This design was run with modified .lib files in place of the original ASAP7 PDK's. Gate delays, capacitances and power were changed (see the excerpt below), so these are not the results of the original ASAP7. The PDK's .lef, .gds and wire RC files are unchanged.

`src/rtl/dmem_access_ctrl.sv`:
```
// Load/store sequencer between the core's memory stage and a synchronous data BRAM.
// Decodes func3/address into lane masks, rejects bad accesses, and waits out BRAM read latency.
module dmem_access_ctrl #(
    parameter int ADDR_WIDTH   = 10,
    parameter int BRAM_LATENCY = 1,
    localparam int DATA_WIDTH  = 32,
    localparam int FUNC3_WIDTH = 3
) (
    input  logic                   clk,
    input  logic                   rst_n,
    input  logic                   req_valid,
    output logic                   req_ready,
    input  logic                   req_we,
    input  logic [FUNC3_WIDTH-1:0] req_func3,
    input  logic [DATA_WIDTH-1:0]  req_addr,
    input  logic [DATA_WIDTH-1:0]  req_wdata,
    output logic                   rsp_valid,
    input  logic                   rsp_ready,
    output logic [DATA_WIDTH-1:0]  rsp_rdata,
    output logic [3:0]             rsp_byte_mask,
    output logic [FUNC3_WIDTH-1:0] rsp_func3,
    output logic                   rsp_err,
    output logic                   busy,
    output logic                   bram_en,
    output logic [3:0]             bram_we,
    output logic [ADDR_WIDTH-1:0]  bram_addr,
    output logic [DATA_WIDTH-1:0]  bram_wdata,
    input  logic [DATA_WIDTH-1:0]  bram_rdata
);

    localparam int LAT_W = 2;

    typedef enum logic [1:0] {
        S_IDLE   = 2'd0,
        S_ACCESS = 2'd1,
        S_WAIT   = 2'd2,
        S_RESP   = 2'd3
    } state_t;

    state_t state_reg, state_next;

    logic [ADDR_WIDTH-1:0]  addr_reg;
    logic [DATA_WIDTH-1:0]  wdata_reg;
    logic [3:0]             mask_reg;
    logic [3:0]             rsp_mask_reg;
    logic [FUNC3_WIDTH-1:0] func3_reg;
    logic                   we_reg;
    logic                   err_reg;
    logic [LAT_W-1:0]       lat_cnt_reg;
    logic [DATA_WIDTH-1:0]  rdata_reg;

    logic [1:0]            off;
    logic [3:0]            dec_mask;
    logic                  dec_err;
    logic                  addr_hi_nz;
    logic [DATA_WIDTH-1:0] dec_wdata;
    logic                  accept;

    assign off        = req_addr[1:0];
    assign accept     = req_valid & req_ready;
    assign dec_wdata  = req_wdata << {off, 3'b000};
    assign addr_hi_nz = |(req_addr >> (ADDR_WIDTH + 2));

    // func3[1:0] selects the access size; func3[2] only marks an unsigned load.
    always_comb begin
        dec_mask = 4'b0000;
        case (req_func3[1:0])
            2'b00:   dec_mask = 4'b0001 << off;
            2'b01:   dec_mask = off[1] ? 4'b1100 : 4'b0011;
            2'b10:   dec_mask = 4'b1111;
            default: dec_mask = 4'b0000;
        endcase
    end

    always_comb begin
        dec_err = 1'b0;
        if (req_func3[1:0] == 2'b01 && off[0])
            dec_err = 1'b1;
        if (req_func3[1:0] == 2'b10 && off != 2'b00)
            dec_err = 1'b1;
        if (req_func3 == 3'b011 || req_func3[2:1] == 2'b11)
            dec_err = 1'b1;
        if (req_we && req_func3[2])
            dec_err = 1'b1;
        if (addr_hi_nz)
            dec_err = 1'b1;
    end

    always_ff @(posedge clk) begin
        if (!rst_n)
            state_reg <= S_IDLE;
        else
            state_reg <= state_next;
    end

    always_comb begin
        state_next = state_reg;
        case (state_reg)
            S_IDLE:   if (accept) state_next = dec_err ? S_RESP : S_ACCESS;
            S_ACCESS: state_next = we_reg ? S_RESP : S_WAIT;
            S_WAIT:   if (lat_cnt_reg == LAT_W'(1)) state_next = S_RESP;
            S_RESP:   if (rsp_ready) state_next = S_IDLE;
            default:  state_next = S_IDLE;
        endcase
    end

    always_comb begin
        req_ready = (state_reg == S_IDLE) & rst_n;
        bram_en   = (state_reg == S_ACCESS);
        bram_we   = (state_reg == S_ACCESS && we_reg) ? mask_reg : 4'b0000;
        rsp_valid = (state_reg == S_RESP);
        busy      = (state_reg != S_IDLE);
    end

    // Request fields are frozen at accept so the core may move on immediately.
    always_ff @(posedge clk) begin
        if (!rst_n) begin
            addr_reg     <= '0;
            wdata_reg    <= '0;
            mask_reg     <= '0;
            rsp_mask_reg <= '0;
            func3_reg    <= '0;
            we_reg       <= 1'b0;
            err_reg      <= 1'b0;
            lat_cnt_reg  <= '0;
            rdata_reg    <= '0;
        end else begin
            if (accept) begin
                addr_reg     <= req_addr[ADDR_WIDTH+1:2];
                wdata_reg    <= dec_wdata;
                mask_reg     <= dec_mask;
                rsp_mask_reg <= dec_err ? 4'b0000 : dec_mask;
                func3_reg    <= req_func3;
                we_reg       <= req_we;
                err_reg      <= dec_err;
                rdata_reg    <= '0;
            end
            if (state_reg == S_ACCESS && !we_reg)
                lat_cnt_reg <= LAT_W'(BRAM_LATENCY);
            else if (state_reg == S_WAIT)
                lat_cnt_reg <= lat_cnt_reg - LAT_W'(1);
            if (state_reg == S_WAIT && lat_cnt_reg == LAT_W'(1))
                rdata_reg <= bram_rdata;
        end
    end

    assign bram_addr     = addr_reg;
    assign bram_wdata    = wdata_reg;
    assign rsp_rdata     = rdata_reg;
    assign rsp_byte_mask = rsp_mask_reg;
    assign rsp_func3     = func3_reg;
    assign rsp_err       = err_reg;

endmodule
```
`config.mk`:
```
export PLATFORM = asap7
export DESIGN_NAME = dmem_access_ctrl
export DESIGN_NICKNAME = d
export VERILOG_FILES = /design/src/rtl/dmem_access_ctrl.sv
export SDC_FILE = /design/constraint.sdc
export NUM_CORES = 1
export LEC_CHECK = 0
export BUFFER_PORTS_ARGS = -buffer_cell BUFx2_ASAP7_75t_R
export CORE_AREA = 1 1 17.7 11.3
export CORNER = WC
export DETAILED_ROUTE_END_ITERATION = 16
export DIE_AREA = 0 0 18.7 12.3
export PLACE_DENSITY = 0.75
export SYNTH_ARGS = -nofsm -noshare
export SYNTH_HDL_FRONTEND = slang
export SYNTH_SLANG_ARGS = --single-unit
export WC_NLDM_LIB_FILES = /design/modified/asap7sc7p5t_AO_RVT_SS_nldm_211120.lib /design/modified/asap7sc7p5t_INVBUF_RVT_SS_nldm_220122.lib /design/modified/asap7sc7p5t_OA_RVT_SS_nldm_211120.lib /design/modified/asap7sc7p5t_SIMPLE_RVT_SS_nldm_211120.lib /design/modified/asap7sc7p5t_SEQ_RVT_SS_nldm_220123.lib
```
`constraint.sdc`:
```
# times in ps, capacitances in fF
create_clock -name clk -period 660 [get_ports clk]
set_input_delay 66 -clock clk [delete_from_list [all_inputs] [get_ports clk]]
set_output_delay 66 -clock clk [all_outputs]
set_load 2 [all_outputs]
```
`asap7_excerpts/config.mk`:
```
# Excerpt of asap7/config.mk
# The design's config.mk overrides what is set with ?=.
export DONT_USE_CELLS          = *x1p*_ASAP7* *xp*_ASAP7*
export DONT_USE_CELLS          += SDF* ICG*
export IO_PLACER_H             ?= M4
export IO_PLACER_V             ?= M5
export MIN_ROUTING_LAYER       ?= M2
export MIN_CLK_ROUTING_LAYER   ?= M4
export MAX_ROUTING_LAYER       ?= M7
```
`asap7_excerpts/tech.lef`:
```
# Excerpt of asap7/lef/asap7_tech_1x_201209.lef
LAYER M1
  TYPE ROUTING ;
  DIRECTION VERTICAL ;
  PITCH 0.036 ;
  WIDTH 0.018 ;
END M1
LAYER M2
  TYPE ROUTING ;
  DIRECTION HORIZONTAL ;
  WIDTH 0.018 ;
  PITCH 0.045 0.036 ;
END M2
LAYER M3
  TYPE ROUTING ;
  DIRECTION VERTICAL ;
  PITCH 0.036 ;
  WIDTH 0.018 ;
END M3
LAYER M4
  TYPE ROUTING ;
  DIRECTION HORIZONTAL ;
  PITCH 0.048 ;
  WIDTH 0.024 ;
END M4
LAYER M5
  TYPE ROUTING ;
  DIRECTION VERTICAL ;
  PITCH 0.048 ;
  WIDTH 0.024 ;
END M5
LAYER M6
  TYPE ROUTING ;
  DIRECTION HORIZONTAL ;
  PITCH 0.064 ;
  WIDTH 0.032 ;
END M6
LAYER M7
  TYPE ROUTING ;
  DIRECTION VERTICAL ;
  PITCH 0.064 ;
  WIDTH 0.032 ;
  TYPE ROUTING ;
  DIRECTION VERTICAL ;
END M7
# Excerpt of asap7/lef/asap7sc7p5t_28_R_1x_220121a.lef
SITE asap7sc7p5t
  CLASS CORE ;
  SIZE 0.054 BY 0.270 ;
END asap7sc7p5t
```
`asap7_excerpts/setRC.tcl`:
```
# Excerpt of asap7/setRC.tcl
# Resistance in kohm and capacitance in fF, per um of wire. Final timing uses extracted values instead.
set_layer_rc -layer M2 -resistance 4.62311E-02 -capacitance 1.84542E-01
set_layer_rc -layer M3 -resistance 3.63251E-02 -capacitance 1.53955E-01
set_layer_rc -layer M4 -resistance 2.03083E-02 -capacitance 1.89434E-01
set_layer_rc -layer M5 -resistance 1.93005E-02 -capacitance 1.71593E-01
set_layer_rc -layer M6 -resistance 1.18619E-02 -capacitance 1.76146E-01
set_layer_rc -layer M7 -resistance 1.25311E-02 -capacitance 1.47030E-01
set_wire_rc -signal -resistance 3.23151E-02 -capacitance 1.73323E-01
set_wire_rc -clock -resistance 5.13971E-02 -capacitance 1.44549E-01
```
`asap7_excerpts/modified/cells.lib`:
```
/* modified .lib (not the original values) */
/* An excerpt, not the whole library; the values are the modified ones that the flow read. It holds,
   for a selection of cell families, the type with the most instances after synthesis of the first
   run. Some cells of the worst setup path after layout of the first run are included. Some of that
   path's arcs have their delay table, with only the index points near the path's slews and loads.
   The other tables are samples, cut to their first index points. Units and nominal conditions, the
   same in each file, are given once. Everything else is left out. */
/* /design/modified/asap7sc7p5t_AO_RVT_SS_nldm_211120.lib (modified) */
library (asap7sc7p5t_AO_RVT_SS_nldm_211120) {
  delay_model : table_lookup;
  capacitive_load_unit (1,ff);
  leakage_power_unit : "1pW";
  time_unit : "1ps";
  voltage_unit : "1V";
  input_threshold_pct_fall : 50;
  input_threshold_pct_rise : 50;
  nom_voltage : 0.63;
  output_threshold_pct_fall : 50;
  output_threshold_pct_rise : 50;
  slew_lower_threshold_pct_fall : 10;
  slew_lower_threshold_pct_rise : 10;
  slew_upper_threshold_pct_fall : 90;
  slew_upper_threshold_pct_rise : 90;
  lu_table_template (delay_template_7x7_x1) {
    variable_1 : input_net_transition;
    variable_2 : total_output_net_capacitance;
  }
  power_lut_template (power_template_7x7_x1) {
    variable_1 : input_transition_time;
    variable_2 : total_output_net_capacitance;
  }
  cell (AO21x1_ASAP7_75t_R) {
    area : 0.08748;
    leakage_power () {
      value : 733.962;
    }
    pin (Y) {
      direction : output;
      function : "(A1 * A2) + (B)";
      timing () {
        related_pin : "A1";
        timing_sense : positive_unate;
        timing_type : combinational;
        cell_rise (delay_template_7x7_x1) {
          index_1 ("5, 10, 20");
          index_2 ("0.72, 1.44, 2.88");
          values ( \
            "21.3414, 25.8828, 34.2496", \
            "22.4336, 26.9776, 35.3432", \
            "24.5458, 29.0602, 37.4286" \
          );
        }
      }
      internal_power () {
        related_pin : "B";
        when : "(!A1 * !A2)";
        rise_power (power_template_7x7_x1) {
          index_1 ("5, 10");
          index_2 ("0.72, 1.44, 2.88");
          values ( \
            "0.104861, 0.108301, 0.110929", \
            "0.101823, 0.105396, 0.108273" \
          );
        }
      }
    }
    pin (A1) {
      direction : input;
      capacitance : 0.550521;
    }
    pin (A2) {
      direction : input;
      capacitance : 0.56523;
    }
    pin (B) {
      direction : input;
      capacitance : 0.566181;
    }
  }
}
/* /design/modified/asap7sc7p5t_INVBUF_RVT_SS_nldm_220122.lib (modified) */
library (asap7sc7p5t_INVBUF_RVT_SS_nldm_211120) {
  lu_table_template (delay_template_7x7_x1) {
    variable_1 : input_net_transition;
    variable_2 : total_output_net_capacitance;
  }
  cell (BUFx2_ASAP7_75t_R) {
    area : 0.0729;
    leakage_power () {
      value : 660.065;
    }
    pin (Y) {
      direction : output;
      function : "A";
      timing () {
        related_pin : "A";
        timing_sense : positive_unate;
        timing_type : combinational;
        cell_rise (delay_template_7x7_x1) {
          index_1 ("40, 80");
          index_2 ("1.44, 2.88, 5.76, 11.52");
          values ( \
            "44.7764, 51.235, 63.0428, 85.7423", \
            "57.2101, 63.8505, 75.813, 98.6726" \
          );
        }
      }
    }
    pin (A) {
      direction : input;
      capacitance : 0.592605;
    }
  }
  cell (INVx1_ASAP7_75t_R) {
    area : 0.04374;
    leakage_power () {
      value : 487.939;
    }
    pin (Y) {
      direction : output;
      function : "!A";
      timing () {
        related_pin : "A";
        timing_sense : negative_unate;
        timing_type : combinational;
        cell_fall (delay_template_7x7_x1) {
          index_1 ("40, 80");
          index_2 ("1.44, 2.88");
          values ( \
            "20.2388, 27.4548", \
            "27.7392, 37.8639" \
          );
        }
      }
    }
    pin (A) {
      direction : input;
      capacitance : 0.4688;
    }
  }
}
/* /design/modified/asap7sc7p5t_OA_RVT_SS_nldm_211120.lib (modified) */
library (asap7sc7p5t_OA_RVT_SS_nldm_211120) {
  lu_table_template (delay_template_7x7_x1) {
    variable_1 : input_net_transition;
    variable_2 : total_output_net_capacitance;
  }
  cell (OA21x2_ASAP7_75t_R) {
    area : 0.10206;
    leakage_power () {
      value : 923.402;
    }
    pin (Y) {
      direction : output;
      function : "(A1 * B) + (A2 * B)";
      timing () {
        related_pin : "A1";
        timing_sense : positive_unate;
        timing_type : combinational;
        cell_rise (delay_template_7x7_x1) {
          index_1 ("5, 10");
          index_2 ("1.44, 2.88");
          values ( \
            "36.2368, 43.1994", \
            "38.0741, 45.0463" \
          );
        }
      }
    }
    pin (A1) {
      direction : input;
      capacitance : 0.636126;
    }
    pin (A2) {
      direction : input;
      capacitance : 0.673226;
    }
    pin (B) {
      direction : input;
      capacitance : 0.659194;
    }
  }
}
/* /design/modified/asap7sc7p5t_SIMPLE_RVT_SS_nldm_211120.lib (modified) */
library (asap7sc7p5t_SIMPLE_RVT_SS_nldm_211120) {
  lu_table_template (delay_template_7x7_x1) {
    variable_1 : input_net_transition;
    variable_2 : total_output_net_capacitance;
  }
  power_lut_template (power_template_7x7_x1) {
    variable_1 : input_transition_time;
    variable_2 : total_output_net_capacitance;
  }
  cell (AND3x1_ASAP7_75t_R) {
    area : 0.08748;
    leakage_power () {
      value : 527.73;
    }
    pin (Y) {
      direction : output;
      function : "(A * B * C)";
      timing () {
        related_pin : "A";
        timing_sense : positive_unate;
        timing_type : combinational;
        cell_rise (delay_template_7x7_x1) {
          index_1 ("5, 10");
          index_2 ("0.72, 1.44");
          values ( \
            "39.1592, 46.2829", \
            "40.6374, 47.719" \
          );
        }
      }
      internal_power () {
        related_pin : "C";
        rise_power (power_template_7x7_x1) {
          index_1 ("5, 10, 20");
          index_2 ("0.72, 1.44, 2.88");
          values ( \
            "0.0977329, 0.101365, 0.105099", \
            "0.0954005, 0.0989516, 0.102682", \
            "0.0921515, 0.0954778, 0.0991283" \
          );
        }
      }
    }
    pin (A) {
      direction : input;
      capacitance : 0.609021;
    }
    pin (B) {
      direction : input;
      capacitance : 0.567358;
    }
    pin (C) {
      direction : input;
      capacitance : 0.566481;
    }
  }
  cell (NAND2x1_ASAP7_75t_R) {
    area : 0.08748;
    leakage_power () {
      value : 509.95;
    }
    pin (Y) {
      direction : output;
      function : "(!A) + (!B)";
      timing () {
        related_pin : "A";
        timing_sense : negative_unate;
        timing_type : combinational;
        cell_rise (delay_template_7x7_x1) {
          index_1 ("5, 10");
          index_2 ("0.72, 1.44");
          values ( \
            "21.5876, 28.4327", \
            "23.9588, 30.8627" \
          );
        }
      }
    }
    pin (A) {
      direction : input;
      capacitance : 1.06363;
    }
    pin (B) {
      direction : input;
      capacitance : 1.06311;
    }
  }
  cell (NOR2x1_ASAP7_75t_R) {
    area : 0.08748;
    leakage_power () {
      value : 973.822;
    }
    pin (Y) {
      direction : output;
      function : "(!A * !B)";
      timing () {
        related_pin : "B";
        timing_sense : negative_unate;
        timing_type : combinational;
        cell_rise (delay_template_7x7_x1) {
          index_1 ("20, 40, 80");
          index_2 ("0.72, 1.44");
          values ( \
            "16.8441, 21.672", \
            "20.9031, 27.3991", \
            "25.9246, 34.4685" \
          );
        }
      }
    }
    pin (A) {
      direction : input;
      capacitance : 0.977813;
    }
    pin (B) {
      direction : input;
      capacitance : 0.99388;
    }
  }
  cell (OR3x1_ASAP7_75t_R) {
    area : 0.08748;
    leakage_power () {
      value : 612.887;
    }
    pin (Y) {
      direction : output;
      function : "(A) + (B) + (C)";
    }
    pin (A) {
      direction : input;
      capacitance : 0.58213;
    }
    pin (B) {
      direction : input;
      capacitance : 0.541557;
    }
    pin (C) {
      direction : input;
      capacitance : 0.542109;
    }
  }
  cell (OR3x2_ASAP7_75t_R) {
    area : 0.10206;
    pin (Y) {
      direction : output;
      function : "(A) + (B) + (C)";
      timing () {
        related_pin : "B";
        timing_sense : positive_unate;
        timing_type : combinational;
        cell_fall (delay_template_7x7_x1) {
          index_1 ("20, 40");
          index_2 ("1.44, 2.88, 5.76");
          values ( \
            "82.2746, 91.6493, 106.473", \
            "88.4507, 97.8323, 112.663" \
          );
        }
      }
    }
    pin (A) {
      direction : input;
      capacitance : 0.582724;
    }
    pin (B) {
      direction : input;
      capacitance : 0.539286;
    }
    pin (C) {
      direction : input;
      capacitance : 0.570594;
    }
  }
}
/* /design/modified/asap7sc7p5t_SEQ_RVT_SS_nldm_220123.lib (modified) */
library (asap7sc7p5t_SEQ_RVT_SS_nldm_220123) {
  lu_table_template (delay_template_7x7) {
    variable_1 : input_net_transition;
    variable_2 : total_output_net_capacitance;
  }
  power_lut_template (passive_power_template_7x1) {
    variable_1 : input_transition_time;
  }
  cell (DFFHQNx1_ASAP7_75t_R) {
    area : 0.2916;
    leakage_power () {
      value : 1700.05;
    }
    pin (QN) {
      direction : output;
      function : "IQN";
      timing () {
        related_pin : "CLK";
        timing_sense : non_unate;
        timing_type : rising_edge;
        cell_rise (delay_template_7x7) {
          index_1 ("20, 40, 80");
          index_2 ("0.72, 1.44");
          values ( \
            "116.034, 127.938", \
            "126.64, 138.544", \
            "142.756, 154.705" \
          );
        }
      }
    }
    pin (CLK) {
      direction : input;
      capacitance : 0.527033;
      internal_power () {
        when : "(!D * !QN)";
        fall_power (passive_power_template_7x1) {
          index_1 ("5, 10");
          values ( \
            "0.622797, 0.619895" \
          );
        }
      }
    }
    pin (D) {
      direction : input;
      capacitance : 0.619177;
    }
    ff (IQN,IQNN) {
      clocked_on : "CLK";
      next_state : "!D";
    }
  }
}
```
# results with the modified .lib
# [Word-level counts from Yosys, hierarchy flattened]
# Cells that the tools add are included.
[totals] reg_bits=91
[classes] bitwise=3 reduce_logical=17 n_shift=2 n_eq_ne=11 muxes=19 n_addsub=1
[op_table] operator="$mux 32" n=2
[op_table] operator="$shl 32x5->32" n=1
[op_table] operator="$reduce_or 20->1" n=1
[op_table] operator="$mux 4" n=3
[op_table] operator="$pmux 4 s3" n=1
[op_table] operator="$eq 2x2->1 const B" n=4
[op_table] operator="$mux 1" n=8
[op_table] operator="$mux 2" n=4
[op_table] operator="$pmux 2 s4" n=1
[op_table] operator="$reduce_bool 2->1" n=4
[op_table] operator="$eq 2x1->1 const B" n=3
[op_table] operator="$logic_and 1x1->1" n=6
[op_table] operator="$logic_not 2->1" n=2
[op_table] operator="$ne 2x2->1 const B" n=2
[op_table] operator="$shl 1x2->4 const A" n=1
[op_table] operator="$eq 3x2->1 const B" n=1
[op_table] operator="$reduce_and 3->1" n=1
[op_table] operator="$and 1x1->1" n=2
[op_table] operator="$ne 2x1->1 const B" n=1
[op_table] operator="$reduce_or 2->1" n=1
[op_table] operator="$sub 2x1->2 const B" n=1
[op_table] operator="$logic_not 1->1" n=1
[op_table] operator="$logic_or 1x1->1" n=1
[op_table] operator="$not 1->1" n=1

# [Depth between registers and ports, before layout]
# Gate-level depths: netlist of the first run.
[depth] ltp_word=10 depth_mapped=8 depth_no_buf=4

# [Worst setup path before layout of the first run]
# OpenSTA, ideal clock, no wires.
[synth_path] path_type="reg2reg" start="register state_reg[1]" end="register rdata_reg[0], in the netlist rsp_rdata[0]" arrival_ps=460.5 setup_ps=45.9 required_ps=614.1 slack_ps=153.6 path_stages_with_launch=7 period_less_slack_ps=506.4 cell_sequence="DFFHQNx1 > BUFx2 > INVx1 > AND4x1 > BUFx2 > AND2x2 > OA21x2"
[synth_via] elab_chain_len=4 word_cells_on_any_way=7 cone_classes="eq/ne: 1; mux: 1; bitwise: 2; reduce/logical: 3"
[synth_lines] element="start, declared" line="40" text="state_t state_reg, state_next;"
[synth_lines] element="start signal, assigned" line="93" text="state_reg <= state_next;"
[synth_lines] element="$logic_not 2->1" line="108" text="req_ready = (state_reg == S_IDLE) & rst_n;"
[synth_lines] element="$and 1x1->1" line="108"
[synth_lines] element="$and 1x1->1" line="60" text="assign accept = req_valid & req_ready;"
[synth_lines] element="$reduce_bool 2->1 (no line)"
[synth_lines] element="end signal, assigned" line="143" text="rdata_reg <= bram_rdata;"
[synth_lines] element="end, declared" line="50" text="logic [DATA_WIDTH-1:0] rdata_reg;"
# Several ways; a longest one is shown, not always the timed one.
# A chain may end at the register's enable or synchronous reset.

# [Final worst setup path of the first run]
[layout_path] start="register state_reg[1]" end="output bram_we[3]"
[layout_via] elab_chain_len=3
[layout_lines] element="$eq 2x1->1" line="110" text="bram_we = (state_reg == S_ACCESS && we_reg) ? mask_reg : 4'b0000;"
[layout_lines] element="$logic_and 1x1->1" line="110"
[layout_lines] element="$mux 4" line="110"
[layout_lines] element="end, declared" line="25" text="output logic [3:0] bram_we,"
# Every way passes these cells.

# [Use of the excerpt's cells after synthesis of the first run]
[synth_cell_usage] lib_cell="INVx1" n=98 area_um2=4.287
[synth_cell_usage] lib_cell="DFFHQNx1" n=91 area_um2=26.536
[synth_cell_usage] lib_cell="AND3x1" n=72 area_um2=6.299
[synth_cell_usage] lib_cell="AO21x1" n=51 area_um2=4.461
[synth_cell_usage] lib_cell="OA21x2" n=40 area_um2=4.082
[synth_cell_usage] lib_cell="BUFx2" n=27 area_um2=1.968
[synth_cell_usage] lib_cell="OR3x1" n=19 area_um2=1.662
[synth_cell_usage] lib_cell="NAND2x1" n=18 area_um2=1.575
[synth_cell_usage] lib_cell="NOR2x1" n=10 area_um2=0.875
[synth_cell_usage] lib_cell="other types (18)" n=136 area_um2=14.172
[synth_cell_usage] lib_cell="all cells" n=562 area_um2=65.916

# [Cell delays on the worst setup path of the routed design of the first run]
# With extracted wires. A load is pins plus wire; the timer also models wire resistance, so a delay can differ from the table's value at that load.
[layout_launch] path_type="reg2out" launch_clk_at_ps=124.4
[layout_arcs] lib_cell="DFFHQNx1" pins="CLK->QN" edge_in_out="rise->rise" wire_delay_in_ps=0.0 in_slew_ps=54.6 fanout=2 output_load_fF=1.31 arc_delay_ps=142.3 out_arrival_ps=266.7
[layout_arcs] lib_cell="BUFx2" pins="A->Y" edge_in_out="rise->rise" wire_delay_in_ps=0.0 in_slew_ps=57.2 fanout=11 output_load_fF=7.65 arc_delay_ps=75.6 out_arrival_ps=342.3
[layout_arcs] lib_cell="INVx1" pins="A->Y" edge_in_out="rise->fall" wire_delay_in_ps=0.3 in_slew_ps=76.2 fanout=4 output_load_fF=2.45 arc_delay_ps=33.9 out_arrival_ps=376.4
[layout_arcs] lib_cell="OR3x2" pins="B->Y" edge_in_out="fall->fall" wire_delay_in_ps=0.1 in_slew_ps=37.3 fanout=4 output_load_fF=5.09 arc_delay_ps=107.7 out_arrival_ps=484.2
[layout_arcs] lib_cell="NOR2x1" pins="B->Y" edge_in_out="fall->rise" wire_delay_in_ps=1.5 in_slew_ps=65.4 fanout=1 output_load_fF=1.36 arc_delay_ps=30.9 out_arrival_ps=516.6
[layout_arcs] lib_cell="BUFx2" pins="A->Y" edge_in_out="rise->rise" wire_delay_in_ps=0.2 in_slew_ps=40.0 fanout=1 output_load_fF=2.24 arc_delay_ps=48.3 out_arrival_ps=565.1
[layout_capture] arrival_ps=565.3 required_ps=594.0 slack_ps=28.7

# results with the modified .lib
==> results of run 1 <==
[worst max-delay path, cell delays in order (launching register included)]
cell and delay (ps):
DFFHQNx1 142, BUFx2 76, INVx1 34, OR3x2 108, NOR2x1 31, BUFx2 48
[cell usage after synthesis, drive strengths merged]
| cell type | count |
|---|---|
| BUF | 41 |
| AO21 | 51 |
| AO32 | 5 |
| AO221 | 1 |
| OA21 | 40 |
| OR3 | 19 |
| AND4 | 2 |
| AND2 | 62 |
| OR5 | 2 |
| OR4 | 6 |
| AOI211 | 1 |
| AO211 | 1 |
| NOR3 | 1 |
| DFFHQN | 91 |
| AO22 | 9 |
| AOI21 | 18 |
| NOR2 | 10 |
| AND3 | 72 |
| INV | 99 |
| NAND2 | 19 |
| OA211 | 12 |
[report_power, final]
group,switching [mW],internal (mW)
registers,0.00342,0.197
logic,0.0436,0.0433
clock network,0.0491,0.0244
[area by class of cell]
cell class	instances	area, µm²	area share, %
clock inverters	6	0.671	0.766
multi-input cells	331	31.6	36.1
well taps	74	2.16	2.46
flip-flops and latches	91	26.5	30.3
clock buffers	10	1.04	1.18
inverters	99	4.34	4.96
repair buffers	288	21.2	24.2
[cells in the final DEF (no fill, tap or decap)]
master	count
INVx1	101
CKINVDCx8	1
OR3x2	1
NOR3x1	1
AND2x2	61
AOI211x1	1
INVx5	1
BUFx2	282
AND4x1	2
AO32x1	5
BUFx4f	1
OR4x1	6
OR5x1	2
INVx6	1
AO221x1	1
NAND2x2	1
NOR2x1	10
BUFx5	2
AOI21x1	18
AO22x1	9
NAND2x1	18
AND3x1	72
OA21x2	40
BUFx4	10
AND2x4	1
OR3x1	18
AO21x1	51
BUFx6f	1
BUFx3	2
DFFHQNx1	91
INVx2	1
AO211x2	1
OA211x2	12
[worst min path at each step]
stage	slack [ps]	start	to	cells after the start
finish	9	req_func3[0]	rsp_func3[0]$_SDFFE_PN0P_	3
floorplan	68	req_we	we_reg$_SDFFE_PN0P_	1
detailed placement	99	req_addr[11]	bram_addr[9]$_SDFFE_PN0P_	2
global placement	99	req_addr[3]	bram_addr[1]$_SDFFE_PN0P_	2
CTS	0.2	rsp_ready	state_reg[0]$_SDFFE_PN0P_	4
global route	0.4	req_func3[1]	rsp_func3[1]$_SDFFE_PN0P_	3
[kinds of logic after synthesis]
family / share of synthesized area, %
flops: 40.3
simple gates: 26.2
compound gates: 21.8
buf+inv: 11.8
[routing by layer]
layer / share of wire [%] / routed length, µm / vias up
M7: 0 / 0 / -
M6: 0 / 0 / 0
M5: 6.9 / 120 / 0
M4: 13 / 220 / 132
M3: 40 / 695 / 439
M2: 41 / 706 / 2958
M1: - / - / 2352
[metrics by stage]
step           power, mW  utilization (%)  hold slack (ps)  setup WS, ps
6_report           0.361             52.7             9.02          28.7
5_1_grt            0.371             52.7            0.394          7.33
3_3_place_gp       0.288             47.9             98.7           121
2_1_floorplan      0.267                -             67.8           154
4_1_cts            0.362             52.4            0.184          18.4
3_5_place_dp       0.288             47.9             99.2           116
[repair_timing]
| action | in CTS | in global routing |
|---|---|---|
| hold buffers | 79 | 6 |
| setup buffers | 0 | 0 |
| gates resized for setup | 0 | 1 |
| hold endpoints to repair | 70 | 6 |
| setup endpoints to repair | 0 | 2 |
==> impl_metrics.ini, run 1 <==
[worst_setup_path]
r2r_cells = 4
crit-reg2reg-launch = state_reg[0]$_SDFFE_PN0P_
endpoint = bram_we[3]
cp_max_fo = 11
path_class = reg2out
startpoint = state_reg[1]$_SDFFE_PN0P_
reg2reg_slack_ps = 99
r2r_end = rsp_func3[2]$_SDFFE_PN0P_
required_ps = 594
startpoint_type = flop
arrival_ps = 565
crit_path_end_kind = primary output

[route]
wl_per_cell_um = 1.94
antenna_left = 0
vias = 5881
drc = 0
wirelength_mm = 1.74
first_iter_violations = 162
first_pass_iters = 4
viasPerCell = 6.54

[clock_network]
clock-sinks = 91
cts_root_buffer = BUFx4
clockBufferDepth = 2
cts_tree = built
htreeDepth = 3
worstSkewPairLatency_ps = 124
cts-buffers-inserted = 9
clkTransAtPathRegs_ps = 55

[global_route]
grt_pass1_vias = 5400
use_m2_pct = 22.2
grt_pass1_wl_mm = 2.66
grt_util_m3_pct = 15.2
busiest_layer = M2
grt_use_total_pct = 9.14
grt_overflow = 0
grt_max_degree = 81
grtUsagem4_pct = 3.81

[timing]
hold_viol = 0
final.min_clock_period_ps = 631
period_share_pct = 95.7
worstMarginPinSlew_ps = 228
drv_slew = 0
finalSetupViolations = 0
fmax_mhz = 1580
setup_tns_ps = 0
slew_headroom_pct = 28.6
rsz0062_at_grt = false
skew_ps = 8.60

[synth]
ys_top_cells_by_area = DFFHQNx1 (40%), AND3x1 (9.6%), AND2x2 (8.1%), AO21x1 (6.8%), INVx1 (6.5%)
ys_types = 27
synth_seq_cells = 91
ys_seq_area_share_pct = 40.3
netlist.area_leader.share_pct = 40.3
yosys.area.top_type = DFFHQNx1
syn-num-nets = 666
synthesis.area_um2 = 65.9
ys_warn_count = 1
synth_cells = 562
syn_avg_cell_area_um2 = 0.117

[flow_run]
maxCapViolCount = 0

[floorplan]
coreArea_um2 = 166
start_util_pct = 39.7
rows = 37
dieArea_um2 = 230
die_w_um = 18.7
ioPinCount = 194
die_h_um = 12.3

[placement]
gp_congestion = 0.548
placed_area_um2 = 79.7
hpwl_mm = 1.25
io_buffers = 193
place_inst = 798

[final_layout]
fin_cells = 899
post_route_cells_drive_above_1_share_pct = 50.8
fill_cells = 897
areaGrowthSynthToFinish_pct = 32.9
fin_nets = 924
num_antenna_cells = 0
stdcell_area_um2 = 87.6

[hold_path]
hp-class = in2reg

[power]
peakVddDrop_mv = 1.89
powerDensity_mw_per_mm2 = 4120
p_leak_nw = 518

[run_status]
outcome = complete, no violations
Power figures use the tool's default switching activity.
==> inputs of run 2 (changes only) <==
==> constraint.sdc (replaced) <==
# times in ps, capacitances in fF
create_clock -name clk -period 765 [get_ports clk]
set_input_delay 76.5 -clock clk [delete_from_list [all_inputs] [get_ports clk]]
set_output_delay 76.5 -clock clk [all_outputs]
set_load 2 [all_outputs]
# results with the modified .lib
==> impl_metrics.ini, run 2 (synthesis results as in run 1) <==
[run_status]
outcome = complete, no violations

[timing]
skew_ps = 9.01
final.min_clock_period_ps = 665
drv_slew = 0
hold_viol = 0
hold_ws_ps = 11.4
setup_slack_ps = 100
period_share_pct = 86.9
fmax_mhz = 1500
slew_headroom_pct = 16.9
finalSetupViolations = 0
rsz0062_at_grt = false
setup_tns_ps = 0
worstMarginPinSlew_ps = 266

[route]
antenna_left = 0
vias = 5663
wl_per_cell_um = 2.00
viasPerCell = 6.58
wirelength_mm = 1.72
first_pass_iters = 4
first_iter_violations = 171
drc = 0

[global_route]
grt_pass1_wl_mm = 2.66
grt_pass1_vias = 5318
grt_max_degree = 56
grt_use_total_pct = 9.07
grt_overflow = 0

[floorplan]
die_w_um = 18.7
rows = 37
start_util_pct = 39.7
ioPinCount = 194
die_h_um = 12.3
coreArea_um2 = 166
dieArea_um2 = 230

[power]
p_leak_nw = 503
total_power_uw = 309
peakVddDrop_mv = 1.81
powerDensity_mw_per_mm2 = 3650

[clock_network]
postCtsSetupBuffers = 0
clkTransAtPathRegs_ps = 56
cts_tree = built
clockBufferDepth = 2
cts-buffers-inserted = 9
post_cts_resize_count = 0
cts_root_buffer = BUFx4
clock-sinks = 91
worstSkewPairLatency_ps = 124
htreeDepth = 3

[worst_setup_path]
arrival_ps = 760
crit-reg2reg-launch = state_reg[0]$_SDFFE_PN0P_
r2r_cells = 5
r2r_end = rsp_rdata[4]$_SDFFE_PN0P_
required_ps = 860
cp_max_fo = 54
reg2reg_slack_ps = 100
crit_path_end_kind = flop
startpoint_type = flop
path_class = reg2reg

[final_layout]
post_route_cells_drive_above_1_share_pct = 48.4
stdcell_area_um2 = 84.5
final_common_cell = BUFx2
final_cell_mix = BUFx2 (247), INVx1 (100), DFFHQNx1 (91)
multi_input_area_um2 = 31.6
areaGrowthSynthToFinish_pct = 28.2
fin_cells = 861
post-route-util_pct = 50.9
seqCellArea_um2 = 26.5
fill_cells = 882
fin_nets = 886
num_antenna_cells = 0

[flow_run]
maxCapViolCount = 0

[hold_path]
hp-class = in2reg
hold-path-endpoint = rsp_rdata[19]$_SDFFE_PN0P_
min_from = bram_rdata[19]
hold_depth = 3

[placement]
place_inst = 797
hpwl_mm = 1.28
pre_cts_ws_ps = 129
placed_area_um2 = 79.5
io_buffers = 193
gp_congestion = 0.546
run 2: cell count changes in the layout (fill, tap and decap cells not counted), sizes merged:
| cell | change |
|---|---|
| INV | +1 |
| CKINVDC | -1 |
| BUF | -38 |
run 2: metal layers:
layer | routed length (µm) | up-vias | part of all wire [%] | track usage (%)
M7 | 0 | - | 0 | 0
M6 | 0 | 0 | 0 | 0
M5 | 117 | 0 | 6.8 | 3.74
M4 | 201 | 126 | 12 | 3.69
M3 | 666 | 387 | 39 | 14.7
M2 | 733 | 2874 | 43 | 22.9
M1 | - | 2276 | - | -
run 2: repair_timing:
action | in CTS | in global routing
endpoints found under the setup margin | 0 | 0
hold buffers | 44 | 4
hold endpoints to repair | 40 | 4
run 2: critical path, cell delays in order, from the launching register on:
cell      delay [ps]
DFFHQNx1         198
AND3x1            81
NAND2x2          104
BUFx6f           103
AND3x1            72
OA21x2            43
run 2: power breakdown:
group / total [mW] / internal, mW / switching (mW)
Combinational: 0.0720 / 0.0353 / 0.0364
Sequential: 0.173 / 0.170 / 0.00332
Clock: 0.0636 / 0.0211 / 0.0425
run 2: final cells by class:
class	instances	share of cell area (%)
Clock buffer	10	1.22
Tap cell	74	2.55
Multi-Input combinational cell	331	37.4
Clock inverter	6	0.604
Sequential cell	91	31.4
Timing Repair Buffer	250	21.7
Inverter	99	5.14
run 2: worst max path at each step:
| stage | from | end | slack (ps) | cells past startpoint |
|---|---|---|---|---|
| 4_1_cts | state_reg[0]$_SDFFE_PN0P_ | rsp_rdata[4]$_SDFFE_PN0P_ | 118 | 5 |
| 5_1_grt | state_reg[0]$_SDFFE_PN0P_ | rsp_rdata[11]$_SDFFE_PN0P_ | 73 | 5 |
| 2_1_floorplan | state_reg[1]$_SDFFE_PN0P_ | rsp_rdata[0]$_SDFFE_PN0P_ | 259 | 6 |
| 3_3_place_gp | state_reg[0]$_SDFFE_PN0P_ | rsp_rdata[4]$_SDFFE_PN0P_ | 141 | 5 |
| 3_5_place_dp | state_reg[0]$_SDFFE_PN0P_ | rsp_rdata[4]$_SDFFE_PN0P_ | 129 | 5 |
| 6_report | state_reg[0]$_SDFFE_PN0P_ | rsp_rdata[4]$_SDFFE_PN0P_ | 100 | 5 |
==> inputs of run 3 (changes only) <==
--- a/config.mk
+++ b/config.mk
@@ -10,7 +10,7 @@
 export CORNER = WC
 export DETAILED_ROUTE_END_ITERATION = 16
 export DIE_AREA = 0 0 18.7 12.3
-export PLACE_DENSITY = 0.75
+export PLACE_DENSITY = 0.72
 export SYNTH_ARGS = -nofsm -noshare
 export SYNTH_HDL_FRONTEND = slang
 export SYNTH_SLANG_ARGS = --single-unit
# results with the modified .lib
==> impl_metrics.ini, run 3 (synthesis results as in run 1) <==
[timing]
worstMarginPinSlew_ps = 229
finalSetupViolations = 0
skew_ps = 8.21
hold_viol = 0
setup_tns_ps = 0
drv_slew = 0
rsz0062_at_grt = false
slew_headroom_pct = 28.6
fmax_mhz = 1440
period_share_pct = 90.9
setup_slack_ps = 69.7
final.min_clock_period_ps = 695

[clock_network]
clkTransAtPathRegs_ps = 59
htreeDepth = 3
postCtsSetupBuffers = 0
clockBufferDepth = 2
clock-sinks = 91
cts-buffers-inserted = 9
worstSkewPairLatency_ps = 126
cts_root_buffer = BUFx4
cts_tree = built

[power]
p_leak_nw = 508
powerDensity_mw_per_mm2 = 3640
p_sw_share_pct = 27.1
peakVddDrop_mv = 1.76
total_power_uw = 311
clkPwrFrac_pct = 21.1
combPwrFrac_pct = 23.2
p_switching_uw = 84.3
p_int_uw = 227
seqPwrFrac_pct = 55.7

[route]
vias = 5734
wirelength_mm = 1.71
wl_m3_um = 729
antenna_left = 0
dr_wl_m4_um = 218
m2_length_um = 667
routed.top_layer = M5
drc = 0
viasPerCell = 6.61
first_iter_violations = 168
first_pass_iters = 4
wl_per_cell_um = 1.98

[hold_path]
hp-class = in2reg

[floorplan]
coreArea_um2 = 166
start_util_pct = 39.7
ioPinCount = 194
die_h_um = 12.3
rows = 37
die_w_um = 18.7
dieArea_um2 = 230

[flow_run]
maxCapViolCount = 0

[final_layout]
final_cell_mix = BUFx2 (252), INVx1 (100), DFFHQNx1 (91)
num_antenna_cells = 0
areaGrowthSynthToFinish_pct = 29.7
post-route-util_pct = 51.5
post_route_cells_drive_above_1_share_pct = 48.8
fin_nets = 892
fin_cells = 867
final_common_cell = BUFx2

[placement]
io_buffers = 193
place_inst = 796
pre_cts_ws_ps = 144
gp_congestion = 0.577
hpwl_mm = 1.28

[global_route]
grt_overflow = 0
grt_pass1_vias = 5396
grt_max_degree = 56
grt_pass1_wl_mm = 2.64
grt_use_total_pct = 8.98

[worst_setup_path]
arrival_ps = 619
path_class = reg2out
required_ps = 689
crit_path_end_kind = primary output
cp_max_fo = 7
startpoint_type = flop

[run_status]
outcome = complete, no violations
run 3: metal layers:
metal | up-vias | global-route usage (%)
M7 | - | 0
M6 | 0 | 0
M5 | 0 | 3.30
M4 | 127 | 4.14
M3 | 436 | 15.5
M2 | 2883 | 21.4
M1 | 2288 | -
run 3: final cells by class:
type	count	area, µm²
clock buffers	9	0.919
clock inverters	7	1.09
fillers	875	80.6
inverters	99	4.34
multi-input cells	331	31.6
flip-flops and latches	91	26.5
well taps	74	2.16
repair buffers	256	18.9
run 3: final timing paths:
kind	startpoint	slack, ps	endpoint	depth (start not counted)
worst max-delay path	state_reg[1]$_SDFFE_PN0P_	70	bram_we[3]	5
worst min-delay path	bram_rdata[15]	8	rsp_rdata[15]$_SDFFE_PN0P_	3
worst max register to register	state_reg[1]$_SDFFE_PN0P_	123	rsp_rdata[2]$_SDFFE_PN0P_	6
worst min register to register	rsp_byte_mask[1]$_SDFFE_PN0P_	123	rsp_byte_mask[1]$_SDFFE_PN0P_	2
run 3: metrics by stage:
stage / cell area [µm²] / hold slack (ps)
floorplan: 65.9 / 78.3
global placement: 79.5 / 110
detailed placement: 79.5 / 110
CTS: 84.6 / 4.16
global route: 85.5 / -0.135
finish: 85.5 / 8.06
run 3: what timing repair did:
item                                   CTS  global route
gates resized for setup                  0             0
endpoints found under the hold margin   40            12
hold buffers                            43            12
run 3: critical path, stage by stage (launching register included):
cell and delay (ps):
DFFHQNx1 191, BUFx2 83, INVx1 30, OR3x1 108
NOR2x1 31, BUFx2 48
run 3: power groups by stage:
stage | clock network, mW | registers [mW] | logic, mW
4_1_cts | 0.0666 | 0.173 | 0.0718
3_3_place_gp | 0 | 0.180 | 0.0681
3_5_place_dp | 0 | 0.180 | 0.0686
5_1_grt | 0.0701 | 0.174 | 0.0760
2_1_floorplan | 0 | 0.179 | 0.0513
6_report | 0.0656 | 0.173 | 0.0724
